--- src/rtl/vid_pattern_gen.sv ---
// Test-pattern source for the DVI path: re-times DE/HS/VS by two cycles and
// paints one of several patterns, measuring the raster and animating a box.
module vid_pattern_gen #(
    parameter int BOX_MAX = 255
) (
    input  logic        PIX_CLK,
    input  logic        RESET_N,
    input  logic        DE_IN,
    input  logic        HS_IN,
    input  logic        VS_IN,
    input  logic        VS_STROBE_IN,
    input  logic [10:0] H_CNT,
    input  logic [10:0] V_CNT,
    input  logic [2:0]  PATTERN_SEL,
    input  logic [23:0] FG_COLOR,
    input  logic [7:0]  BOX_SIZE,
    output logic        DE,
    output logic        HS,
    output logic        VS,
    output logic [7:0]  RED,
    output logic [7:0]  GREEN,
    output logic [7:0]  BLUE,
    output logic [10:0] ACT_W,
    output logic [10:0] ACT_H,
    output logic [15:0] FRAME_CNT
);

    localparam logic [2:0]  PAT_SOLID  = 3'd0;
    localparam logic [2:0]  PAT_BARS   = 3'd1;
    localparam logic [2:0]  PAT_CHECK  = 3'd2;
    localparam logic [2:0]  PAT_RAMP   = 3'd3;
    localparam logic [2:0]  PAT_BOX    = 3'd4;
    localparam logic [2:0]  PAT_BORDER = 3'd5;
    localparam logic [10:0] CNT_MAX    = 11'h7FF;
    localparam logic [7:0]  BOX_LIM    = 8'(BOX_MAX);
    localparam logic [23:0] WHITE      = 24'hFFFFFF;

    logic        de_s1;
    logic        hs_s1;
    logic        vs_s1;
    logic [10:0] h_s1;
    logic [10:0] v_s1;

    logic [10:0] run_cnt;
    logic [10:0] line_cnt;
    logic [10:0] line_nxt;
    logic        de_fall;
    logic [2:0]  pat_act;

    logic [10:0] box_x;
    logic [10:0] box_y;
    logic        dx_neg;
    logic        dy_neg;
    logic [7:0]  box_eff;
    logic [10:0] x_lim;
    logic [10:0] y_lim;
    logic [11:0] x_step;
    logic [11:0] y_step;

    logic [11:0] x_end;
    logic [11:0] y_end;
    logic        in_box;
    logic        on_border;
    logic [23:0] pix;

    // Largest legal origin along one axis so the box stays inside the raster.
    function automatic logic [10:0] span_lim(input logic [10:0] act, input logic [7:0] sz);
        logic [10:0] sz_w;
        sz_w = {3'b000, sz};
        return (act > sz_w) ? (act - sz_w) : 11'd0;
    endfunction

    // Returns {new_dir_neg, new_pos} for one bounce step along one axis.
    function automatic logic [11:0] bounce(input logic [10:0] pos, input logic neg,
                                           input logic [10:0] lim);
        logic [10:0] p;
        logic        n;
        p = pos;
        n = neg;
        if (!neg) begin
            if (pos >= lim) begin
                n = 1'b1;
                p = (pos != 11'd0) ? (pos - 11'd1) : 11'd0;
            end else begin
                p = pos + 11'd1;
            end
        end else if (pos == 11'd0) begin
            n = 1'b0;
            p = (lim != 11'd0) ? 11'd1 : 11'd0;
        end else begin
            p = pos - 11'd1;
        end
        return {n, p};
    endfunction

    // Stage 1: plain registration of the timing stream.
    always_ff @(posedge PIX_CLK or negedge RESET_N) begin
        if (!RESET_N) begin
            de_s1 <= 1'b0;
            hs_s1 <= 1'b0;
            vs_s1 <= 1'b0;
            h_s1  <= '0;
            v_s1  <= '0;
        end else begin
            de_s1 <= DE_IN;
            hs_s1 <= HS_IN;
            vs_s1 <= VS_IN;
            h_s1  <= H_CNT;
            v_s1  <= V_CNT;
        end
    end

    assign de_fall  = de_s1 & ~DE_IN;
    assign line_nxt = (line_cnt == CNT_MAX) ? CNT_MAX : (line_cnt + 11'd1);

    always_ff @(posedge PIX_CLK or negedge RESET_N) begin
        if (!RESET_N) begin
            run_cnt <= '0;
            ACT_W   <= '0;
        end else begin
            if (DE_IN) begin
                run_cnt <= (run_cnt == CNT_MAX) ? CNT_MAX : (run_cnt + 11'd1);
            end else begin
                run_cnt <= '0;
            end
            if (de_fall) begin
                ACT_W <= run_cnt;
            end
        end
    end

    // A line ending on the strobe edge still belongs to the frame being closed.
    always_ff @(posedge PIX_CLK or negedge RESET_N) begin
        if (!RESET_N) begin
            line_cnt  <= '0;
            ACT_H     <= '0;
            FRAME_CNT <= '0;
            pat_act   <= PAT_SOLID;
        end else if (VS_STROBE_IN) begin
            ACT_H     <= de_fall ? line_nxt : line_cnt;
            line_cnt  <= '0;
            FRAME_CNT <= FRAME_CNT + 16'd1;
            pat_act   <= PATTERN_SEL;
        end else if (de_fall) begin
            line_cnt <= line_nxt;
        end
    end

    assign box_eff = (BOX_SIZE > BOX_LIM) ? BOX_LIM : BOX_SIZE;
    assign x_lim   = span_lim(ACT_W, box_eff);
    assign y_lim   = span_lim(ACT_H, box_eff);
    assign x_step  = bounce(box_x, dx_neg, x_lim);
    assign y_step  = bounce(box_y, dy_neg, y_lim);

    always_ff @(posedge PIX_CLK or negedge RESET_N) begin
        if (!RESET_N) begin
            box_x  <= '0;
            box_y  <= '0;
            dx_neg <= 1'b0;
            dy_neg <= 1'b0;
        end else if (VS_STROBE_IN) begin
            box_x  <= x_step[10:0];
            dx_neg <= x_step[11];
            box_y  <= y_step[10:0];
            dy_neg <= y_step[11];
        end
    end

    // Stage 2 pattern decode; 12-bit box bounds cannot wrap.
    assign x_end  = {1'b0, box_x} + {4'b0000, box_eff};
    assign y_end  = {1'b0, box_y} + {4'b0000, box_eff};
    assign in_box = ({1'b0, h_s1} >= {1'b0, box_x}) && ({1'b0, h_s1} < x_end) &&
                    ({1'b0, v_s1} >= {1'b0, box_y}) && ({1'b0, v_s1} < y_end);
    assign on_border = (ACT_W != 11'd0) && (ACT_H != 11'd0) &&
                       ((h_s1 == 11'd0) || (h_s1 == (ACT_W - 11'd1)) ||
                        (v_s1 == 11'd0) || (v_s1 == (ACT_H - 11'd1)));

    always_comb begin
        pix = '0;
        case (pat_act)
            PAT_SOLID:  pix = FG_COLOR;
            PAT_BARS: begin
                // Bar index h[9:7]: R off for bars 2,3,6,7; G off for 4-7; B off for odd bars.
                if (!h_s1[10]) begin
                    pix = {{8{~h_s1[8]}}, {8{~h_s1[9]}}, {8{~h_s1[7]}}};
                end
            end
            PAT_CHECK:  pix = (h_s1[5] ^ v_s1[5]) ? FG_COLOR : 24'h000000;
            PAT_RAMP:   pix = {h_s1[7:0], h_s1[7:0], h_s1[7:0]};
            PAT_BOX:    pix = in_box ? FG_COLOR : 24'h000000;
            PAT_BORDER: pix = on_border ? WHITE : 24'h000000;
            default:    pix = '0;
        endcase
        if (!de_s1) begin
            pix = '0;
        end
    end

    always_ff @(posedge PIX_CLK or negedge RESET_N) begin
        if (!RESET_N) begin
            DE    <= 1'b0;
            HS    <= 1'b0;
            VS    <= 1'b0;
            RED   <= '0;
            GREEN <= '0;
            BLUE  <= '0;
        end else begin
            DE    <= de_s1;
            HS    <= hs_s1;
            VS    <= vs_s1;
            RED   <= pix[23:16];
            GREEN <= pix[15:8];
            BLUE  <= pix[7:0];
        end
    end

endmodule
--- config.mk ---
export PLATFORM = asap7
export DESIGN_NAME = vid_pattern_gen
export DESIGN_NICKNAME = d
export VERILOG_FILES = /design/src/rtl/vid_pattern_gen.sv
export SDC_FILE = /design/constraint.sdc
export NUM_CORES = 1
export LEC_CHECK = 0
export BUFFER_PORTS_ARGS = -buffer_cell BUFx4_ASAP7_75t_R
export CAP_MARGIN = 20
export CORE_ASPECT_RATIO = 2
export CORE_MARGIN = 1.2
export CORE_UTILIZATION = 30
export CORNER = TC
export CTS_BUF_LIST = BUFx4_ASAP7_75t_R BUFx8_ASAP7_75t_R
export DETAILED_ROUTE_END_ITERATION = 16
export PLACE_DENSITY_LB_ADDON = 0.08
export SYNTH_ARGS = -nofsm -noshare
export SYNTH_HDL_FRONTEND = slang
export SYNTH_SLANG_ARGS = --single-unit
export TNS_END_PERCENT = 5
--- constraint.sdc ---
# times in ps, capacitances in fF
create_clock -name PIX_CLK -period 1490 [get_ports PIX_CLK]
set_input_delay 149 -clock PIX_CLK [delete_from_list [all_inputs] [get_ports PIX_CLK]]
set_output_delay 149 -clock PIX_CLK [all_outputs]
set_load 10 [all_outputs]
==> Word level (Yosys, flattened, before mapping) <==
Cells that the tools add are included.
{ "totals": {"latch_bits": 0, "ramBits": 0, "register_bits": 139, "mem_bits_ro": 0, "mem_count": 0, "out_inout_bits": 65, "input_bits": 63} }
{ "classes": {"magnitude_cmp": 8, "div_mod_pow": 0, "n_mux": 29, "n_bitwise": 6, "mul": 0, "shifts": 0, "reduce_logical": 19, "n_eq_ne": 9, "n_addsub": 13} }
{ "ops": {"columns": ["operator", "n"], "rows": [
  ["11-bit two-way mux", 15],
  ["24-bit case mux with 6 select lines", 1],
  ["24-bit two-way mux", 5],
  ["11-bit nonzero test", 6],
  ["11-bit by 1-bit adder with 11-bit output (second input constant)", 4],
  ["11-bit >= comparator", 4],
  ["11-bit zero test", 4],
  ["11-bit by 1-bit subtractor with 11-bit output (second input constant)", 4],
  ["11-bit by 8-bit adder with 12-bit output", 2],
  ["11-bit by 12-bit less-than comparator with 1-bit output", 2],
  ["11-bit == test", 2],
  ["11-bit == test (second input constant)", 2],
  ["11-bit by 8-bit greater-than comparator with 1-bit output", 2],
  ["11-bit by 8-bit subtractor with 11-bit output", 2],
  ["16-bit by 1-bit adder with 16-bit output (second input constant)", 1],
  ["1-bit two-way mux", 8],
  ["3-bit by 2-bit == test with 1-bit output (second input constant)", 2],
  ["3-bit == test (second input constant)", 2],
  ["1-bit logical AND", 5],
  ["1-bit NOT", 4],
  ["3-bit by 1-bit == test with 1-bit output (second input constant)", 1],
  ["3-bit zero test", 1],
  ["1-bit logical OR", 3],
  ["1-bit bitwise AND", 1],
  ["1-bit bitwise XOR", 1]
]} }

==> Logic depth before layout (Yosys ltp) <==
Gate-level depths: netlist of run 1.
{ "logic_depth": {"word_depth": 9, "depth_mapped": 21, "depth_no_buf": 19} }

==> Worst setup path before layout of run 1 <==
OpenSTA, ideal clock, no wires.
{ "synth_path": {"path_type": "input -> register", "from": "in BOX_SIZE[0]", "to": "reg BLUE[3]", "t_arrival_ps": 721.7, "cell_stages": 20, "path_slack_ps": 759.8, "n_path_buf": 2, "path_cell_list": "BUFx2 -> NAND2x1 -> MAJx2 -> MAJx2 -> MAJx2 -> MAJx2 -> MAJx2 -> MAJx2 -> FAx1 -> INVx1 -> OR3x1 -> AND2x2 -> OR5x1 -> AO221x1 -> INVx1 -> AOI21x1 -> AND4x1 -> OA211x2 -> BUFx3 -> OA211x2"} }
{ "synth_via": {"elab_chain_cells": 8} }
{ "synth_rtl": {"columns": ["element", "line", "source"], "rows": [
  ["start: declaration", "16", "input logic [7:0] BOX_SIZE,"],
  ["11-bit by 8-bit adder with 12-bit output", "170", "assign x_end = {1'b0, box_x} + {4'b0000, box_eff};"],
  ["11-bit by 12-bit less-than comparator with 1-bit output", "172", "assign in_box = ({1'b0, h_s1} >= {1'b0, box_x}) && ({1'b0, h_s1} < x_end) &&"],
  ["1-bit logical AND (2 in series)", "172", null],
  ["1-bit logical AND *", "173", "({1'b0, v_s1} >= {1'b0, box_y}) && ({1'b0, v_s1} < y_end);"],
  ["24-bit two-way mux *", "190", "PAT_BOX: pix = in_box ? FG_COLOR : 24'h000000;"],
  ["24-bit case mux with 6 select lines *", "180", "case (pat_act)"],
  ["24-bit two-way mux *", "194", "if (!de_s1) begin"],
  ["named net pix[3]", "64", "logic [23:0] pix;"],
  ["end signal: assignment", "213", "BLUE <= pix[7:0];"],
  ["end: declaration", "22", "output logic [7:0] BLUE,"]
]} }
The timed path passes the listed nets; every way through them passes the cells marked *.
A chain may end at the register's enable or synchronous reset.

==> Final worst setup path of run 1 <==
{ "layout_path": {"from": "reg box_y[0]", "to": "reg RED[3]"} }
{ "layout_via": {"elab_chain_cells": 6} }
{ "layout_rtl": {"columns": ["element", "line", "source"], "rows": [
  ["start: declaration", "51", "logic [10:0] box_y;"],
  ["start signal: assignment", "164", "box_y <= y_step[10:0];"],
  ["11-bit by 8-bit adder with 12-bit output / 11-bit >= comparator (equally long branches)", "171, 173", null],
  ["11-bit by 12-bit less-than comparator with 1-bit output / 1-bit logical AND (equally long branches)", "173, 172", null],
  ["1-bit logical AND *", "173", null],
  ["24-bit two-way mux *", "190", null],
  ["24-bit case mux with 6 select lines *", "180", null],
  ["24-bit two-way mux *", "194", null],
  ["named net pix[19]", "64", null],
  ["end signal: assignment", "211", "RED <= pix[23:16];"],
  ["end: declaration", "20", "output logic [7:0] RED,"]
]} }
Marked as above.

==> flow_summary_export.csv, run 1 <==
group,metric,value,unit
outcome,run_status,"finished, final reports clean",
routing,first_iter_violations,247,
sta,fin_worst_hold_slack,46.95,ps
sta,clock_skew,7.942,ps
layout,multiInputGateArea,98.40,um2
cts,cells_resized_by_post_cts_repair,0,
routing,route.m4.wl,197,um
sta,min_period_over_period,0.5090,
cts,clkSlewWorstSetupHoldPaths,17,ps
worst_hold_path,holdCritPathClass,"flip-flop to flip-flop",
yosys,synthArstFlopShare,1.000,
flow_run,cap_violations,0,
global_route,grt_start_max_net_pins,76,
die,die_w,18.93,um
setup_path,worst-path-buf-inv,3,
global_route,wire_length_of_the_first_global_routing_pass,6755,um
sta,maxSlewViolCount,0,
die,floorplan.core_area,538.1,um2
placement,place_worst_setup_slack,701.8,ps
layout,fillCellCount,2676,
power,combinationalPowerShare,0.458,
placement,numPortBuffers,127,
sta,fmax,1.318,GHz
sta,hold_violations,0,
setup_path,timing.critical_path.slowest_stage_cell,"DFFASRHQNx1_ASAP7_75t_R",
routing,wl_per_cell,2.725,um
placement,dpl.hpwl,3591,um
routing,num_vias,12082,
routing,total_routed_wire_length_on_the_m2_layer,1562,um
layout,post_route_cells_drive_above_1_share,0.3798,
cts,tritoncts.num_buffers,17,
layout,ant_diodes,0,
layout,areaGrowthSynthToFinish,14.69,%
setup_path,worst_setup_path_start_kind,"flip-flop",
die,fp-row-count,121,
setup_path,path_cells,"INVx1 > NAND2x1 > MAJx2 > MAJx2 > MAJx2 > MAJx2 > MAJx2 > MAJx2 > FAx1 > INVx1 > OR3x1 > AND2x2 > OR5x1 > AO221x1 > INVx1 > AOI21x1 > AND4x1 > OA211x2 > OA211x2",
sta,final.min_clock_period,758.5,ps
setup_path,most_used_cell_cp,"MAJx2_ASAP7_75t_R",
setup_path,arrival,816,ps
sta,relative_slew_margins,0.2875,
yosys,syn-cell-area,163.9,um2
routing,detail_route.first_pass.iterations,4,
die,chipHeight,35.45,um
sta,worst-slew-pin-transition,228.0,ps
routing,detail_route.vias_per_cell,7.170,
layout,ff_latch_area,52.69,um2
routing,wl,4591,um
die,initial_utilization,0.3045,
setup_path,critPathMaxFanout,24,
power,vdd_ir_drop_max,1.116,mV
die,io-pin-count,128,
sta,fin_ws,731.5,ps
cts,ctsHtreeMaxLevel,4,
layout,num-nets-final,1502,
cts,postCtsSetupBuffers,0,
cts,tritoncts,"built",
setup_path,critPathKind,"flip-flop to flip-flop",
yosys,yosysSeqAreaShare,0.3216,
sta,timing.setup.tns,0,ps
power,net-switching-power,0.1637,mW
cts,worstSkewPairLatency,70,ps
power,cell_internal_pwr,0.2354,mW
cts,cts.sinks,139,
yosys,syn-mean-instance-area,0.1340,um2
sta,finalSetupViolations,0,
yosys,number_of_distinct_standard_cells_referenced_by_the_synthesized_netlist,51,
power,clock_power_share,0.240,
routing,antenna_violating_nets_post_route,0,
routing,wl_m3,2777,um
routing,highest_metal_used,"M5",
setup_path,critical_path_capture_point_type,"flip-flop",
placement,gpl_congestion,0.5547,
setup_path,critical_path_s_largest_stage_delay,84,ps
cts,ctsRootBufferMaster,"BUFx8_ASAP7_75t_R",
global_route,grt.overflow.total,0,
power,swShare,0.4100,
setup_path,critical_path_required,1548,ps
yosys,yosys_warnings,1,
yosys,yosys_most_used_dff,"DFFASRHQNx1_ASAP7_75t_R",
cts,maximum_number_of_buffers_from_clock_root_to_sink,2,
sta,setup_repair_after_global_routing_missed_its_margin,"no",
power,p_leak,139.4,nW
routing,drt_drc_violations_left,0,
global_route,grt_pass1_vias,11224,
power,cellPowerDensity,2125,nW/um2
power,p_seq_frac,0.302,
yosys,postSynthCellCount,1223,
yosys,synth_seq_cells,139,
die,die_area,670.9,um2
cts,hold_buffers,0,
power,p_total,0.3993,mW
setup_path,critical-path-top-delay-family,"adder cells",
global_route,groute.usage.overall,0.08130,
==> path summary, 6_finish.rpt <==
| path | start | end | slack, ps | cells after the start |
|---|---|---|---|---|
| max | box_y[0] | RED[3] | 732 | 19 |
| min | vs_s1 | VS | 47 | 1 |
| max reg2reg | box_y[0] | RED[3] | 732 | 19 |
| min reg2reg | vs_s1 | VS | 47 | 1 |
| max in group asynchronous | RESET_N | ACT_H[2] | 1235 | 2 |
| min in group asynchronous | RESET_N | FRAME_CNT[9] | 102 | 1 |
==> final cells by class <==
class                   instances  area share
multi-input cells             868      0.5236
flip-flops and latches        139      0.2804
clock buffers                  21     0.01955
inverters                     137     0.03212
tie cells                     139     0.03235
repair buffers                129     0.07021
clock inverters                10    0.004267
well taps                     242     0.03755
==> flip-flops by register name (all words and copies together), names as in the netlist, 3 cells and up <==
signal,flops
box_y,11
FRAME_CNT,16
line_cnt,11
run_cnt,11
RED,8
GREEN,8
pat_act,3
BLUE,8
ACT_W,11
ACT_H,11
box_x,11
h_s1,11
v_s1,11
==> routing by layer <==
layer / vias to the layer above / GRT usage
M1: 4534 / -
M2: 7075 / 0.1494
M3: 431 / 0.2060
M4: 42 / 0.01627
M5: 0 / 0.01396
M6: 0 / 0
M7: - / 0
==> cell usage in the layout (no fill, tap or decap), types with 6 or more instances in the layout <==
| cell | count |
|---|---|
| AND2x2_ASAP7_75t_R | 82 |
| AND3x1_ASAP7_75t_R | 48 |
| AND4x1_ASAP7_75t_R | 26 |
| AND5x1_ASAP7_75t_R | 9 |
| AO211x2_ASAP7_75t_R | 6 |
| AO21x1_ASAP7_75t_R | 51 |
| AO21x2_ASAP7_75t_R | 6 |
| AO221x1_ASAP7_75t_R | 26 |
| AO22x1_ASAP7_75t_R | 16 |
| AO32x1_ASAP7_75t_R | 17 |
| AOI211x1_ASAP7_75t_R | 10 |
| AOI21x1_ASAP7_75t_R | 24 |
| BUFx4_ASAP7_75t_R | 127 |
| BUFx8_ASAP7_75t_R | 21 |
| DFFASRHQNx1_ASAP7_75t_R | 139 |
| FAx1_ASAP7_75t_R | 8 |
| INVx1_ASAP7_75t_R | 134 |
| MAJx2_ASAP7_75t_R | 22 |
| NAND2x1_ASAP7_75t_R | 75 |
| NOR2x1_ASAP7_75t_R | 52 |
| OA211x2_ASAP7_75t_R | 57 |
| OA21x2_ASAP7_75t_R | 74 |
| OA222x2_ASAP7_75t_R | 6 |
| OA22x2_ASAP7_75t_R | 6 |
| OA31x2_ASAP7_75t_R | 6 |
| OAI21x1_ASAP7_75t_R | 25 |
| OR2x2_ASAP7_75t_R | 16 |
| OR3x1_ASAP7_75t_R | 63 |
| OR4x1_ASAP7_75t_R | 9 |
| TIEHIx1_ASAP7_75t_R | 139 |
| XNOR2x2_ASAP7_75t_R | 54 |
| XOR2x2_ASAP7_75t_R | 38 |
==> power by group through the flow <==
stage | logic (mW) | registers [mW] | clock network (mW)
after global routing | 0.191 | 0.122 | 0.102
after global placement | 0.183 | 0.123 | 0
after detailed placement | 0.184 | 0.123 | 0
after floorplan | 0.164 | 0.109 | 0
final | 0.183 | 0.121 | 0.0957
after CTS | 0.184 | 0.121 | 0.0983
==> cell usage after synthesis (all sizes together), types with 3 or more instances <==
| library cell | instances | area, um2 |
|---|---|---|
| OA22 | 6 | 0.8748 |
| OR2 | 16 | 1.400 |
| BUF | 78 | 6.692 |
| AO221 | 26 | 3.791 |
| NOR2 | 52 | 4.549 |
| OAI22 | 4 | 0.5832 |
| OA21 | 74 | 7.552 |
| AND5 | 10 | 1.341 |
| AND4 | 27 | 2.770 |
| AO211 | 6 | 1.400 |
| XOR2 | 42 | 6.794 |
| OR4 | 9 | 0.9185 |
| OA221 | 4 | 0.9331 |
| AOI21 | 24 | 2.799 |
| XNOR2 | 58 | 9.360 |
| DFFASRHQN | 139 | 52.69 |
| OA211 | 57 | 6.648 |
| NOR3 | 3 | 0.4811 |
| FA | 8 | 1.633 |
| MAJ | 22 | 2.887 |
| OA222 | 6 | 1.050 |
| AO21 | 57 | 5.074 |
| AND2 | 83 | 7.319 |
| AND3 | 48 | 4.199 |
| OR3 | 65 | 5.715 |
| AOI211 | 10 | 1.750 |
| OA31 | 6 | 1.312 |
| NAND2 | 76 | 6.707 |
| AO22 | 17 | 2.245 |
| AOI22 | 5 | 0.7290 |
| OR5 | 3 | 0.3499 |
| AO32 | 17 | 1.983 |
| INV | 137 | 6.036 |
| OAI21 | 25 | 2.916 |
==> through the flow <==
stage / std cells / util / cell area [um2]
final: 1685 / 0.3493 / 187.9
after floorplan: 1361 / - / 169.9
after detailed placement: 1654 / 0.3410 / 183.5
after global routing: 1685 / 0.3493 / 187.9
after global placement: 1654 / 0.3410 / 183.5
after CTS: 1685 / 0.3493 / 187.9
==> kinds of logic after synthesis <==
kind of cell               count (synthesis)  synth area share
DFF                                      139            0.3216
other                                      1         0.0002669
AOI/OAI and AO/OA                        345            0.2552
and+or+nand+nor                          393            0.2191
xor gates and xnor gates                 100           0.09859
adders and majority gates                 30           0.02758
buffers and inverters                    215           0.07768
(Power assumes the default switching activity.)
==> run 2: changes to the inputs <==
==> constraint.sdc (replaced) <==
# times in ps, capacitances in fF
create_clock -name PIX_CLK -period 650 [get_ports PIX_CLK]
set_input_delay 65 -clock PIX_CLK [delete_from_list [all_inputs] [get_ports PIX_CLK]]
set_output_delay 65 -clock PIX_CLK [all_outputs]
set_load 10 [all_outputs]
==> run 2 against run 1 <==
Compared with the run above:
- critical endpoint is now RED[1]
- flip-flop and latch count did not move
- utilization rose by 0.85 points
- fmax rose by 20%
- final cell count rose by 3.3%
- largest cell class unchanged
- clock power rose by 130%
- critical path depth did not move
- power rose by 130%
- highest routed layer unchanged
==> flow_summary_export.csv, run 2 (synthesized netlist as in run 1, its figures left out) <==
group,metric,value,unit
outcome,run_status,"finished, final reports clean",
setup_path,critical_path_required,708,ps
global_route,wire_length_of_the_first_global_routing_pass,6863,um
setup_path,worst_setup_path_start_kind,"flip-flop",
global_route,grt_start_max_net_pins,72,
die,chipHeight,35.45,um
layout,areaGrowthSynthToFinish,17.47,%
setup_path,critical_path_capture_point_type,"flip-flop",
routing,num_vias,12356,
cts,tritoncts.num_buffers,17,
sta,maxSlewViolCount,0,
die,floorplan.core_area,538.1,um2
routing,first_iter_violations,250,
worst_hold_path,hold_path_startpoint,"V_CNT[8]",
power,p_leak,145.3,nW
routing,wl_per_cell,2.716,um
cts,ctsHtreeMaxLevel,4,
placement,detailed_place.area,186.5,um2
sta,worst-slew-pin-transition,213.4,ps
cts,tritoncts,"built",
layout,ant_diodes,0,
cts,ctsRootBufferMaster,"BUFx8_ASAP7_75t_R",
die,fp-row-count,121,
layout,most-common-layout-cells,"139 x DFFASRHQNx1_ASAP7_75t_R, 139 x TIEHIx1_ASAP7_75t_R, 133 x INVx1_ASAP7_75t_R",
worst_hold_path,holdCritPathClass,"input port to flip-flop",
flow_run,cap_violations,0,
layout,largest_register,"FRAME_CNT",
routing,wl,4726,um
sta,relative_slew_margins,0.3330,
layout,post_route_cells_drive_above_1_share,0.4045,
routing,detail_route.vias_per_cell,7.101,
cts,clkSlewWorstSetupHoldPaths,18,ps
setup_path,critPathKind,"flip-flop to flip-flop",
routing,drt_drc_violations_left,0,
cts,worstSkewPairLatency,70,ps
sta,fin_ws,17.56,ps
setup_path,critPathMaxFanout,6,
routing,detail_route.first_pass.iterations,4,
placement,gpl_congestion,0.5704,
setup_path,arrival,691,ps
setup_path,worst_setup_path_startpoint,"box_y[0]",
placement,dpl.hpwl,3700,um
setup_path,reg2reg_from,"box_y[0]",
layout,fin_area,192.5,um2
global_route,grt.overflow.total,0,
die,die_w,18.93,um
cts,maximum_number_of_buffers_from_clock_root_to_sink,2,
placement,numPortBuffers,127,
sta,finalSetupViolations,0,
die,io-pin-count,128,
global_route,grt_pass1_vias,11456,
global_route,groute.usage.overall,0.08287,
sta,min_period_over_period,0.9730,
sta,clock_skew,8.183,ps
routing,antenna_violating_nets_post_route,0,
placement,place_worst_setup_slack,-3.189,ps
sta,fmax,1.581,GHz
power,cellPowerDensity,4813,nW/um2
layout,num-nets-final,1556,
sta,setup_repair_after_global_routing_missed_its_margin,"no",
cts,cts.sinks,139,
sta,hold_violations,0,
sta,timing.setup.tns,0,ps
die,initial_utilization,0.3045,
layout,largest_register_ff_count,16,
power,vdd_ir_drop_max,2.400,mV
sta,final.min_clock_period,632.4,ps
die,die_area,670.9,um2
-- run 2: changes by cell type in the layout (fill, tap and decap cells not counted), moves of 3 or more --
cell,before,now
BUFx2_ASAP7_75t_R,0,17
OA211x2_ASAP7_75t_R,57,60
BUFx3_ASAP7_75t_R,1,35
INVx5_ASAP7_75t_R,3,0
-- run 2: timing repair --
action / 4_1_cts / 5_1_grt
setup buffers: 0 / 0
hold buffers: 13 / 4
hold endpoints to repair: 13 / 6
gates resized for setup: 0 / 1
endpoints found under the setup margin: 0 / 24
-- run 2: routing by layer --
metal,vias up,GRT usage,routed length [um]
M5,0,0.01513,60
M7,-,0,0
M3,452,0.2097,2879
M1,4654,-,-
M2,7202,0.1507,1564
M4,48,0.01776,222
M6,0,0,0
-- run 2: stage by stage --
stage | total power [mW] | cells | util | hold WS [ps]
5_1_grt | 0.9639 | 1740 | 0.3577 | 0.5150
3_5_place_dp | 0.7153 | 1688 | 0.3466 | 47.20
6_report | 0.9265 | 1740 | 0.3577 | 7.034
4_1_cts | 0.9343 | 1733 | 0.3565 | 0.1357
3_3_place_gp | 0.7136 | 1688 | 0.3466 | 46.97
2_1_floorplan | 0.6267 | 1361 | - | 43.84
-- run 2: power breakdown --
| group | switching, mW | leakage [nW] | internal [mW] |
|---|---|---|---|
| combinational | 0.240 | 116 | 0.211 |
| sequential | 0.0347 | 23.5 | 0.224 |
| clock | 0.105 | 5.70 | 0.111 |
-- run 2: worst max-delay path, stage by stage (launching register included) --
cell and delay (ps):
DFFASRHQNx1_ASAP7_75t_R 65, INVx2_ASAP7_75t_R 17, NAND2x2_ASAP7_75t_R 10, MAJx2_ASAP7_75t_R 28, MAJx2_ASAP7_75t_R 30, MAJx2_ASAP7_75t_R 29, MAJx2_ASAP7_75t_R 28, MAJx2_ASAP7_75t_R 28
MAJx2_ASAP7_75t_R 30, FAx1_ASAP7_75t_R 35, INVx1_ASAP7_75t_R 29, AO22x1_ASAP7_75t_R 33, AO221x1_ASAP7_75t_R 31, OR5x1_ASAP7_75t_R 51, AO221x1_ASAP7_75t_R 33, INVx1_ASAP7_75t_R 11
AOI21x1_ASAP7_75t_R 11, AND4x2_ASAP7_75t_R 27, OA211x2_ASAP7_75t_R 52, OA211x2_ASAP7_75t_R 36
-- run 2: worst paths after layout --
path,slack [ps],cells past startpoint,end
max,18,19,RED[1]
min,7,1,v_s1[8]
max reg2reg,18,19,RED[1]
min reg2reg,43,1,VS
max in group asynchronous,503,3,ACT_H[5]
min in group asynchronous,19,2,FRAME_CNT[7]
-- run 2: layout make-up --
type,instances,area [um2]
fillers,2733,345.6
multi-input cells,871,98.82
well taps,242,7.057
tie cells,139,6.080
clock inverters,11,0.8456
inverters,137,6.051
flip-flops and latches,139,52.69
clock buffers,21,3.528
repair buffers,180,17.41
==> run 3: changes to the inputs <==
==> constraint.sdc (replaced) <==
# times in ps, capacitances in fF
create_clock -name PIX_CLK -period 780 [get_ports PIX_CLK]
set_input_delay 78 -clock PIX_CLK [delete_from_list [all_inputs] [get_ports PIX_CLK]]
set_output_delay 78 -clock PIX_CLK [all_outputs]
set_load 10 [all_outputs]
==> run 3 against run 2 <==
Compared with the run above:
- design area fell by 2.3%
- via count fell by 1.8%
- die area did not move
- highest routed layer unchanged
- clock skew fell by 2.4 ps
- non-clock buffer count fell by 47
- combinational power fell by 21%
- power fell by 18%
- clock power fell by 17%
- sequential power fell by 14%
- flip-flop and latch count did not move
- hold slack improved by 9.6 ps
- sequential share of layout area rose by 0.63 points
==> flow_summary_export.csv, run 3 (synthesized netlist as in run 1, its figures left out) <==
group,metric,value,unit
outcome,run_status,"finished, final reports clean",
layout,final_cell_count_no_fill,1690,
layout,num-nets-final,1506,
sta,fmax,1.420,GHz
layout,ff_latch_area,52.69,um2
setup_path,critical_path_capture_point_type,"flip-flop",
routing,detail_route.first_pass.iterations,4,
die,chipHeight,35.45,um
sta,min_period_over_period,0.9029,
global_route,grt.overflow.total,0,
setup_path,critPathKind,"flip-flop to flip-flop",
sta,maxSlewViolCount,0,
die,die_area,670.9,um2
setup_path,arrival,764,ps
placement,dpl.cell_count,1658,
sta,setup_repair_after_global_routing_missed_its_margin,"no",
layout,fillCellCount,2714,
cts,clkSlewWorstSetupHoldPaths,19,ps
cts,tritoncts.num_buffers,17,
global_route,grt_start_max_net_pins,85,
placement,dpl.hpwl,3613,um
sta,finalSetupViolations,0,
cts,cts.sinks,139,
die,initial_utilization,0.3045,
cts,tritoncts,"built",
sta,timing.setup.tns,0,ps
worst_hold_path,holdCritPathClass,"input port to flip-flop",
layout,areaGrowthSynthToFinish,14.81,%
layout,largest_register,"FRAME_CNT",
layout,multiInputGateArea,98.40,um2
placement,gpl_congestion,0.5616,
cts,hold_buffers,0,
sta,hold_violations,0,
power,vdd_ir_drop_max,2.088,mV
layout,post_route_cells_drive_above_1_share,0.3819,
sta,clock_skew,5.776,ps
layout,ant_diodes,0,
power,cellPowerDensity,4048,nW/um2
setup_path,critPathMaxFanout,24,
routing,drt_drc_violations_left,0,
power,p_leak,139.5,nW
routing,num_vias,12136,
global_route,groute.usage.overall,0.08259,
die,die_w,18.93,um
cts,cells_resized_by_post_cts_repair,0,
routing,wl_per_cell,2.734,um
layout,largest_register_ff_count,16,
cts,ctsRootBufferMaster,"BUFx8_ASAP7_75t_R",
cts,worstSkewPairLatency,68,ps
sta,final.min_clock_period,704.3,ps
cts,postCtsSetupBuffers,0,
flow_run,cap_violations,0,
die,io-pin-count,128,
cts,ctsHtreeMaxLevel,4,
die,floorplan.core_area,538.1,um2
routing,first_iter_violations,276,
layout,most-common-layout-cells,"139 x DFFASRHQNx1_ASAP7_75t_R, 139 x TIEHIx1_ASAP7_75t_R, 134 x INVx1_ASAP7_75t_R",
routing,wl,4620,um
die,fp-row-count,121,
sta,worst-slew-pin-transition,274.7,ps
cts,maximum_number_of_buffers_from_clock_root_to_sink,2,
routing,antenna_violating_nets_post_route,0,
routing,detail_route.vias_per_cell,7.181,
global_route,wire_length_of_the_first_global_routing_pass,6822,um
setup_path,critical_path_required,840,ps
placement,numPortBuffers,127,
sta,relative_slew_margins,0.1416,
global_route,grt_pass1_vias,11401,
setup_path,worst_setup_path_start_kind,"flip-flop",
==> run 3: final timing paths <==
kind                       slack (ps)     start  cells past startpoint            to
max                                76  box_y[0]                     19       BLUE[0]
min                                17  V_CNT[6]                      1       v_s1[6]
min reg2reg                        47     vs_s1                      1            VS
min in group asynchronous          22   RESET_N                      1  FRAME_CNT[8]
max in group asynchronous         598   RESET_N                      2      ACT_W[1]
max reg2reg                        76  box_y[0]                     19       BLUE[0]
==> run 3: cell type report <==
type / count / area share
clock buffer: 21 / 0.01837
clock inverter: 11 / 0.004573
inverter: 137 / 0.03209
multi-input combinational: 868 / 0.5231
sequential: 139 / 0.2801
tap: 242 / 0.03751
tie: 139 / 0.03232
timing repair buffer: 133 / 0.07200
==> run 3: report_power, final <==
group / internal, mW / switching [mW]
Combinational: 0.169 / 0.190
Sequential: 0.187 / 0.0365
Clock: 0.0903 / 0.0886
Total: 0.446 / 0.316
==> run 3: worst max-delay path: stages (launching register included) <==
cell and delay [ps]:
DFFASRHQNx1_ASAP7_75t_R 86, INVx1_ASAP7_75t_R 26, NAND2x1_ASAP7_75t_R 17, MAJx2_ASAP7_75t_R 34, MAJx2_ASAP7_75t_R 34, MAJx2_ASAP7_75t_R 31, MAJx2_ASAP7_75t_R 29, MAJx2_ASAP7_75t_R 29
MAJx2_ASAP7_75t_R 30, FAx1_ASAP7_75t_R 35, INVx1_ASAP7_75t_R 29, OR3x1_ASAP7_75t_R 42, AND2x2_ASAP7_75t_R 28, OR5x1_ASAP7_75t_R 52, AO221x1_ASAP7_75t_R 34, INVx1_ASAP7_75t_R 11
AOI21x1_ASAP7_75t_R 10, AND4x1_ASAP7_75t_R 20, OA211x2_ASAP7_75t_R 65, OA211x2_ASAP7_75t_R 45
==> run 3: stage by stage <==
stage	hold slack [ps]	setup slack [ps]	cell area [um2]	util	power, mW
finish	16.67	75.75	188.1	0.3496	0.7615
global route	10.20	48.59	188.1	0.3496	0.7899
CTS	7.330	71.12	188.1	0.3496	0.7686
detailed placement	48.02	60.01	183.8	0.3416	0.5885
global placement	47.07	62.36	183.8	0.3416	0.5881
floorplan	46.63	93.28	169.9	-	0.5214
==> run 3: metal layers <==
layer,wire length (um),global-route usage
M7,0,0
M4,192,0.01495
M2,1522,0.1490
M3,2832,0.2104
M6,0,0
M5,74,0.01729
